### config.mk
export PLATFORM = asap7
export DESIGN_NAME = debounced_switch_logic_flat
export DESIGN_NICKNAME = d
export VERILOG_FILES = /design/src/rtl/debounced_switch_logic_if.sv /design/src/rtl/debounced_switch_logic.sv /design/src/flat_wrapper.sv
export SDC_FILE = /design/constraint.sdc
export NUM_CORES = 1
export LEC_CHECK = 0
export ABC_AREA = 0
export ABC_CLOCK_PERIOD_IN_PS = 190
export BUFFER_PORTS_ARGS = -buffer_cell BUFx2_ASAP7_75t_R
export CORE_ASPECT_RATIO = 0.7
export CORE_MARGIN = 2.5
export CORE_UTILIZATION = 30
export CORNER = BC
export DETAILED_ROUTE_END_ITERATION = 10
export PLACE_DENSITY_LB_ADDON = 0.08
export SLEW_MARGIN = 40
export SYNTH_ARGS = -nofsm -noshare
export SYNTH_HDL_FRONTEND = slang
export SYNTH_SLANG_ARGS = --single-unit
### constraint.sdc
# times in ps, capacitances in fF
create_clock -name i_Clk -period 190 [get_ports i_Clk]
set_input_delay 28.5 -clock i_Clk [delete_from_list [all_inputs] [get_ports i_Clk]]
set_output_delay 28.5 -clock i_Clk [all_outputs]
set_load 2 [all_outputs]
### src/rtl/debounced_switch_logic_if.sv
// Board-pin bundle for debounced_switch_logic: raw switches and mode button in,
// result LED and mode LEDs out.
interface debounced_switch_logic_if #(
  parameter int NUM_SWITCHES = 4
);
  logic [NUM_SWITCHES-1:0] i_Switch;
  logic                    i_Mode_Btn;
  logic                    o_LED;
  logic [1:0]              o_Mode_LED;

  modport master (output i_Switch, output i_Mode_Btn, input o_LED, input o_Mode_LED);
  modport slave  (input i_Switch, input i_Mode_Btn, output o_LED, output o_Mode_LED);
endinterface

### src/rtl/debounced_switch_logic.sv
// Debounces NUM_SWITCHES switches plus a mode button, reduces the switches with a
// button-selected operator (AND/OR/XOR/NAND) and drives a registered LED.
module debounced_switch_logic_chain #(
  parameter int LIMIT = 4,
  parameter int CW    = 2
) (
  input  logic i_Clk,
  input  logic i_Rst_L,
  input  logic i_raw,
  output logic o_stable
);
  localparam logic [CW-1:0] CNT_MAX = CW'(LIMIT - 1);

  logic          sync1_q, sync1_d;
  logic          sync2_q, sync2_d;
  logic          stable_q, stable_d;
  logic [CW-1:0] cnt_q, cnt_d;

  // Counter only runs while the synchronised level disagrees with stable, so it
  // cannot wrap: it is cleared on acceptance or on any agreeing sample.
  always_comb begin
    sync1_d  = i_raw;
    sync2_d  = sync1_q;
    stable_d = stable_q;
    cnt_d    = cnt_q;
    if (sync2_q == stable_q) begin
      cnt_d = '0;
    end else if (cnt_q == CNT_MAX) begin
      stable_d = sync2_q;
      cnt_d    = '0;
    end else begin
      cnt_d = cnt_q + 1'b1;
    end
  end

  always_ff @(posedge i_Clk or negedge i_Rst_L) begin
    if (!i_Rst_L) begin
      sync1_q  <= 1'b0;
      sync2_q  <= 1'b0;
      stable_q <= 1'b0;
      cnt_q    <= '0;
    end else begin
      sync1_q  <= sync1_d;
      sync2_q  <= sync2_d;
      stable_q <= stable_d;
      cnt_q    <= cnt_d;
    end
  end

  assign o_stable = stable_q;
endmodule

module debounced_switch_logic #(
  parameter int NUM_SWITCHES   = 4,
  parameter int DEBOUNCE_LIMIT = 250000
) (
  input  logic                    i_Clk,
  input  logic                    i_Rst_L,
  debounced_switch_logic_if.slave bus
);
  localparam int CW = $clog2(DEBOUNCE_LIMIT);

  typedef enum logic [1:0] {
    MODE_AND  = 2'b00,
    MODE_OR   = 2'b01,
    MODE_XOR  = 2'b10,
    MODE_NAND = 2'b11
  } mode_t;

  logic [NUM_SWITCHES:0] raw;
  logic [NUM_SWITCHES:0] stable;
  logic                  btn_dly_q, btn_dly_d;
  mode_t                 mode_q, mode_d;
  logic                  led_q, led_d;

  // Top bit is the mode button; it shares the switch chain unchanged.
  assign raw = {bus.i_Mode_Btn, bus.i_Switch};

  debounced_switch_logic_chain #(
    .LIMIT (DEBOUNCE_LIMIT),
    .CW    (CW)
  ) u_chain [NUM_SWITCHES:0] (
    .i_Clk    (i_Clk),
    .i_Rst_L  (i_Rst_L),
    .i_raw    (raw),
    .o_stable (stable)
  );

  always_comb begin
    btn_dly_d = stable[NUM_SWITCHES];
    mode_d    = mode_q;
    if (stable[NUM_SWITCHES] && !btn_dly_q)
      mode_d = mode_t'(mode_q + 2'd1);
    unique case (mode_q)
      MODE_AND:  led_d =  &stable[NUM_SWITCHES-1:0];
      MODE_OR:   led_d =  |stable[NUM_SWITCHES-1:0];
      MODE_XOR:  led_d =  ^stable[NUM_SWITCHES-1:0];
      MODE_NAND: led_d = ~&stable[NUM_SWITCHES-1:0];
      default:   led_d = 1'b0;
    endcase
  end

  always_ff @(posedge i_Clk or negedge i_Rst_L) begin
    if (!i_Rst_L) begin
      btn_dly_q <= 1'b0;
      mode_q    <= MODE_AND;
      led_q     <= 1'b0;
    end else begin
      btn_dly_q <= btn_dly_d;
      mode_q    <= mode_d;
      led_q     <= led_d;
    end
  end

  assign bus.o_LED      = led_q;
  assign bus.o_Mode_LED = mode_q;
endmodule

### src/flat_wrapper.sv
// flat-port wrapper written by rule: the top's interface ports become plain ports
module debounced_switch_logic_flat 
#(
  parameter int NUM_SWITCHES   = 4,
  parameter int DEBOUNCE_LIMIT = 250000
)
  (i_Clk, i_Rst_L, bus_i_Switch, bus_i_Mode_Btn, bus_o_LED, bus_o_Mode_LED);
  debounced_switch_logic_if #(.NUM_SWITCHES(NUM_SWITCHES)) bus_i ();
  input  logic i_Clk;
  input  logic i_Rst_L;
  input wire logic [$bits(bus_i.i_Switch)-1:0] bus_i_Switch;
  input wire logic [$bits(bus_i.i_Mode_Btn)-1:0] bus_i_Mode_Btn;
  output wire logic [$bits(bus_i.o_LED)-1:0] bus_o_LED;
  output wire logic [$bits(bus_i.o_Mode_LED)-1:0] bus_o_Mode_LED;
  assign bus_i.i_Switch = bus_i_Switch;
  assign bus_i.i_Mode_Btn = bus_i_Mode_Btn;
  assign bus_o_LED = bus_i.o_LED;
  assign bus_o_Mode_LED = bus_i.o_Mode_LED;
  debounced_switch_logic #(.NUM_SWITCHES(NUM_SWITCHES), .DEBOUNCE_LIMIT(DEBOUNCE_LIMIT)) u_core (.i_Clk(i_Clk), .i_Rst_L(i_Rst_L), .bus(bus_i));
endmodule
==> results.cfg, run 1 <==
[placement]
io_buffers = 9
place_inst = 778
post_dp_cell_area_um2 = 94.3
hpwl_um = 1090
gp_congestion = 0.540

[floorplanning]
start_util_pct = 30.8
dieArea_um2 = 464
die_y_um = 18.8
dieWidth_um = 24.7
rows = 50
core_area_um2 = 265
io_pins = 10

[cts]
worstSkewPairLatency_ps = 52
clkTransAtPathRegs_ps = 23
clk_path_buf_depth = 2
cts_tree = done
clock-sinks = 109
cts_buffers = 9
clock-root-buffer = BUFx4
h-tree-depth = 3

[pwr]
p_per_area_nw_per_um2 = 11400
ir_drop_v = 0.00519
leakage_nw = 47.4

[drt]
post_drt_wl_per_cell_um = 1.87
firstDrtPassIters = 4
route.vias.total = 5438
drcViolationCount = 0
postRouteAntennaNets = 0
drt_iter0_markers = 174
wl_um = 1520
viasPerCell = 6.70

[finish]
drive_gt1_share_pct = 29.1
fin_util_pct = 36.8
post_layout_nonfiller_instances = 812
nNetsFinal = 715
final_cell_area_um2 = 97.3
syn_to_final_growth_pct = 19.5
fillCellCount = 1263
n_antenna_cell = 0

[critical_path]
arrival_ps = 226
crit_path_start_kind = flop
cpMostUsedCell = OR5x1
cpMaxStageDelayCell = DFFASRHQNx1
path_max_fanout = 17
worst-path-buf-inv = 1
path_cells = OR5x1, OR5x1, BUFx6f, OAI21x1, AND4x2
worstPathRequired_ps = 229
cp_top_family = simple AND/OR/NAND/NOR gates
path_class = flop to flop
max_stage_delay_ps = 45
critPathCaptureType = flop

[logic_synthesis]
ys_top_cells_by_area = DFFASRHQNx1 (51%), AND3x1 (5.0%), OR3x1 (4.6%), NAND2x1 (4.4%), OAI21x1 (4.2%)
ys_seq_area_share_pct = 50.7
netlist.area_leader.share_pct = 50.7
synthFlopType = DFFASRHQNx1
synth_most_common_cell = DFFASRHQNx1
ys_types = 31
synth.ff_latch_count = 109
synth_cells = 512
synth_area_um2 = 81.4
yosysTopAreaCell = DFFASRHQNx1
ys.warnings.count = 1
synthTopCellsByCount = DFFASRHQNx1 (109), AND3x1 (47), OR3x1 (43)
async_reset_ff_share_pct = 100
syn_avg_cell_area_um2 = 0.159

[min_path]
hold_path.class = input pin to asynchronous set/reset pin

[sta]
slew_viol_final = 0
clock.fmax_mhz = 5350
final-hold-violation-count = 0
worstMarginPinSlew_ps = 71.4
rsz0062_at_grt = true
finalClockSkew_ps = 5.13
setup_viol = 0
min_period_ps = 187
fin_crit_sh_pct = 98.4
slew_headroom_pct = 77.7

[status]
status = finished, final reports clean

[job]
cap_violations = 0

[global_route]
first_global_vias = 5041
overflow = 0
grt_usage_pct = 4.10
grt_pass1_wl_um = 2520
grt_start_max_net_pins = 31
## layer usage
| layer | track usage, % | wire length (um) |
|---|---|---|
| M2 | 10.6 | 752 |
| M3 | 7.22 | 681 |
| M4 | 1.30 | 57 |
| M5 | 0.883 | 25 |
| M6 | 0 | 0 |
| M7 | 0 | 0 |
## power by group
part           switching, mW  internal [mW]  leakage, nW
sequential           0.00918          0.513         11.1
combinational         0.0723         0.0502         35.0
clock                  0.300          0.167         1.22
## sequential cells by signal, indices dropped and copies added, names as in the netlist
register	cells
u_core.btn_dly_q	1
u_core.u_chain.cnt_q	90
u_core.u_chain.sync2_q	5
u_core.bus.o_Mode_LED	2
u_core.u_chain.o_stable	5
u_core.bus.o_LED	1
u_core.u_chain.sync1_q	5
## cells in the final DEF, fill, tap and decap left out, types with 6 or more instances in the layout
master and n:
DFFASRHQNx1 109, TIEHIx1 109, BUFx3 67, AND3x1 47, OR3x1 42, NAND2x1 41
INVx1 39, OAI21x1 29, OR4x1 26, BUFx2 26, XOR2x2 19, AND2x2 19
OR2x2 18, OR5x1 14, OA211x2 13, AND4x1 12, NOR2x1 11, BUFx4 9
OA21x2 7, NOR3x1 6, AO31x2 6
## final timing paths
kind | startpoint | to | slack [ps] | cells past startpoint
max in group asynchronous | i_Rst_L | u_core.u_chain[1].cnt_q[5] | 153 | 3
min in group i_Clk | bus_i_Switch[3] | u_core.u_chain[3].sync1_q | 8 | 4
worst min register to register | u_core.u_chain[4].sync1_q | u_core.u_chain[4].sync2_q | 31 | 1
worst max register to register | u_core.u_chain[0].cnt_q[4] | u_core.u_chain[0].cnt_q[15] | 3 | 5
worst min-delay path | i_Rst_L | u_core.u_chain[3].o_stable | 5 | 3
worst max-delay path | u_core.u_chain[0].cnt_q[4] | u_core.u_chain[0].cnt_q[15] | 3 | 5
## area by class of cell
cell class / count / area [um2] / area share [%]
Tie cell: 109 / 4.77 / 4.90
Inverter: 39 / 1.71 / 1.75
Clock buffer: 10 / 1.15 / 1.18
Sequential cell: 109 / 41.3 / 42.5
Tap cell: 100 / 2.92 / 3.00
Timing Repair Buffer: 97 / 8.34 / 8.57
Clock inverter: 5 / 0.423 / 0.435
Multi-Input combinational cell: 343 / 36.7 / 37.7
## cell families after synthesis
logic type,count (synthesis),synth area share (%)
xor gates and xnor gates,24,4.73
DFF,109,50.7
and+or+nand+nor,246,28.6
other,1,0.0537
buffers and inverters,59,4.22
AOI/OAI and AO/OA,73,11.7
## worst register-to-register path, delay by kind of cell (launching register included)
family / cells / stage delay (ps)
AO/OA/AOI/OAI: 1 / 16
buffers and inverters: 1 / 20
flip-flops: 1 / 45
AND/OR/NAND/NOR: 3 / 94
## stage by stage
stage          setup WS [ps]  TNS (ps)  hold WS, ps  total power [mW]
2_1_floorplan          -15.5      -103         11.6             0.608
3_3_place_gp            4.60         0         29.6             0.653
3_5_place_dp            2.69         0         29.7             0.653
4_1_cts                0.792         0         4.65              1.13
5_1_grt                -2.76     -7.39         3.41              1.16
6_report                3.04         0         5.01              1.11
## timing repair
item                                    in CTS  in global routing
hold endpoints to repair                    16                  0
resized for setup                            0                  2
hold buffers                                17                  0
setup buffers                                1                  1
endpoints found under the setup margin       2                 10
pin swaps                                    0                  0
Power figures use the tool's default switching activity.
==> inputs of run 2 (changes only) <==
--- a/config.mk
+++ b/config.mk
@@ -5,7 +5,7 @@
 export SDC_FILE = /design/constraint.sdc
 export NUM_CORES = 1
 export LEC_CHECK = 0
-export ABC_AREA = 0
+export ABC_AREA = 1
 export ABC_CLOCK_PERIOD_IN_PS = 190
 export BUFFER_PORTS_ARGS = -buffer_cell BUFx2_ASAP7_75t_R
 export CORE_ASPECT_RATIO = 0.7
==> run 2 against run 1 <==
Compared with the run above: synthesized area up 12%; clock skew shrank 0.72 ps; largest cell class is now multi-input gates; non-clock buffer count decreased by 33; first-iteration DRC count shrank 57%; count of clock-buffer cells in the layout grew 3; critical endpoint is now u_core.u_chain[2].cnt_q[9]; total power increased by 3.0%.
==> results.cfg, run 2 <==
[critical_path]
worstPathRequired_ps = 229
crit_path_start_kind = flop
arrival_ps = 222
reg2reg_from = u_core.u_chain[2].cnt_q[0]
path_class = flop to flop
critPathCaptureType = flop
startpoint = u_core.u_chain[2].cnt_q[0]
path_max_fanout = 5

[logic_synthesis]
yosysTopAreaCell = DFFASRHQNx1
ys.warnings.count = 1
syn_avg_cell_area_um2 = 0.144
async_reset_ff_share_pct = 100
ys_top_cells_by_area = DFFASRHQNx1 (45%), NAND2x1 (8.5%), NOR2x1 (7.4%), AND3x1 (5.1%), NAND3x1 (4.6%)
synth.ff_latch_count = 109
ys_seq_area_share_pct = 45.2
netlist.area_leader.share_pct = 45.2
synthFlopType = DFFASRHQNx1
synth_area_um2 = 91.5
synth_cells = 636
synth_most_common_cell = DFFASRHQNx1
synthTopCellsByCount = DFFASRHQNx1 (109), NAND2x1 (89), INVx1 (82)
ys_types = 32

[sta]
finalClockSkew_ps = 4.41
slew_viol_final = 0
worstMarginPinSlew_ps = 69.0
final-hold-violation-count = 0
min_period_ps = 183
rsz0062_at_grt = false
setup_viol = 0
fin_crit_sh_pct = 96.5
tns_ps = 0
slew_headroom_pct = 78.4
clock.fmax_mhz = 5450

[cts]
clock-sinks = 109
worstSkewPairLatency_ps = 54
cts-resized-gates = 0
cts_buffers = 9
clock-root-buffer = BUFx4
cts_tree = done
clkTransAtPathRegs_ps = 23
h-tree-depth = 3
clk_path_buf_depth = 2

[global_route]
grt_pass1_wl_um = 2600
overflow = 0
grt_usage_pct = 3.92
grt_start_max_net_pins = 41
first_global_vias = 5369

[drt]
post_drt_wl_per_cell_um = 1.69
wl_um = 1570
drt_iter0_markers = 75
route.vias.total = 5621
drcViolationCount = 0
firstDrtPassIters = 4
postRouteAntennaNets = 0
viasPerCell = 6.07

[pwr]
ir_drop_v = 0.00393
p_per_area_nw_per_um2 = 10800
leakage_nw = 50.6

[floorplanning]
core_area_um2 = 298
dieWidth_um = 25.9
start_util_pct = 30.8
io_pins = 10
die_y_um = 19.6
dieArea_um2 = 507
rows = 53

[finish]
largest_reg_flops = 90
final_cell_mix = DFFASRHQNx1 (109), TIEHIx1 (109), NAND2x1 (89)
top_register = u_core.u_chain.cnt_q
n_antenna_cell = 0
syn_to_final_growth_pct = 16.1
drive_gt1_share_pct = 22.8
nNetsFinal = 822
post_layout_nonfiller_instances = 926

[placement]
place_inst = 888
gp_congestion = 0.538
io_buffers = 9
hpwl_um = 1170

[min_path]
hold_path.class = input pin to asynchronous set/reset pin

[status]
status = finished, final reports clean

[job]
cap_violations = 0
-- run 2: changes by cell type after synthesis, moves of 20 or more --
cell | previous run | this run
NOR2x2 | 0 | 20
NOR2x1 | 11 | 77
NAND2x1 | 41 | 89
INVx1 | 39 | 82
OR4x1 | 27 | 5
OR3x1 | 43 | 1
NAND3x1 | 2 | 26
AOI21x1 | 5 | 31
-- run 2: per-layer routing --
metal | GRT usage (%) | routed length [um] | share of wire (%)
M2 | 9.64 | 745 | 48
M3 | 7.21 | 724 | 46
M4 | 1.43 | 70 | 4.5
M5 | 0.882 | 25 | 1.6
M6 | 0 | 0 | 0
M7 | 0 | 0 | 0
-- run 2: critical path: stages (launching register included) --
cell         delay, ps
DFFASRHQNx1         54
NOR2x2              18
NAND2x2             18
NOR2x2              21
NAND2x2             17
OR2x2               19
AND3x2              20
-- run 2: per-stage QoR --
| stage | setup WS, ps | util [%] | instance area (um2) | total power [mW] | hold WS, ps |
|---|---|---|---|---|---|
| 2_1_floorplan | 17.8 | - | 96.2 | 0.609 | 11.6 |
| 3_3_place_gp | 9.92 | 34.5 | 103 | 0.642 | 29.7 |
| 3_5_place_dp | 9.10 | 34.5 | 103 | 0.643 | 29.7 |
| 4_1_cts | 4.88 | 35.6 | 106 | 1.17 | 3.31 |
| 5_1_grt | 0.480 | 35.7 | 106 | 1.20 | 3.15 |
| 6_report | 6.56 | 35.7 | 106 | 1.14 | 6.97 |
-- run 2: path summary, 6_finish.rpt --
kind / to / slack, ps / depth (start not counted)
setup / recovery: u_core.u_chain[2].cnt_q[9] / 7 / 6
hold / removal: u_core.u_chain[1].cnt_q[3] / 7 / 3
setup reg to reg: u_core.u_chain[2].cnt_q[9] / 7 / 6
hold reg to reg: u_core.u_chain[0].sync2_q / 28 / 1
max in group asynchronous: u_core.u_chain[2].sync2_q / 156 / 3
min in group i_Clk: u_core.u_chain[2].sync1_q / 8 / 4
-- run 2: final cells by class --
class                   count  area, um2
fillers                  1468        191
well taps                 106       3.09
tie cells                 109       4.77
inverters                  92       4.21
clock inverters             3      0.306
multi-input cells         430       45.6
flip-flops and latches    109       41.3
repair buffers             64       5.39
clock buffers              13       1.53
-- run 2: repair_timing --
action	4_1_cts	5_1_grt
hold endpoints to repair	15	0
endpoints found under the setup margin	0	4
hold buffers	17	0
setup buffers	0	5
-- run 2: cells by family (layout without fill, tap and decap cells) --
kind of cell / Yosys count / count (layout) / synth area share, %
and+or+nand+nor: 331 / 331 / 36.5
DFF: 109 / 109 / 45.2
buffers and inverters: 96 / 172 / 4.99
AOI/OAI and AO/OA: 81 / 81 / 10.1
xor gates and xnor gates: 18 / 18 / 3.17
other: 1 / 109 / 0.0478
-- run 2: power by group --
part / internal [mW] / switching (mW) / leakage (nW)
sequential: 0.511 / 0.0133 / 11.1
combinational: 0.0343 / 0.0754 / 38.0
clock: 0.211 / 0.299 / 1.47
total: 0.757 / 0.388 / 50.6
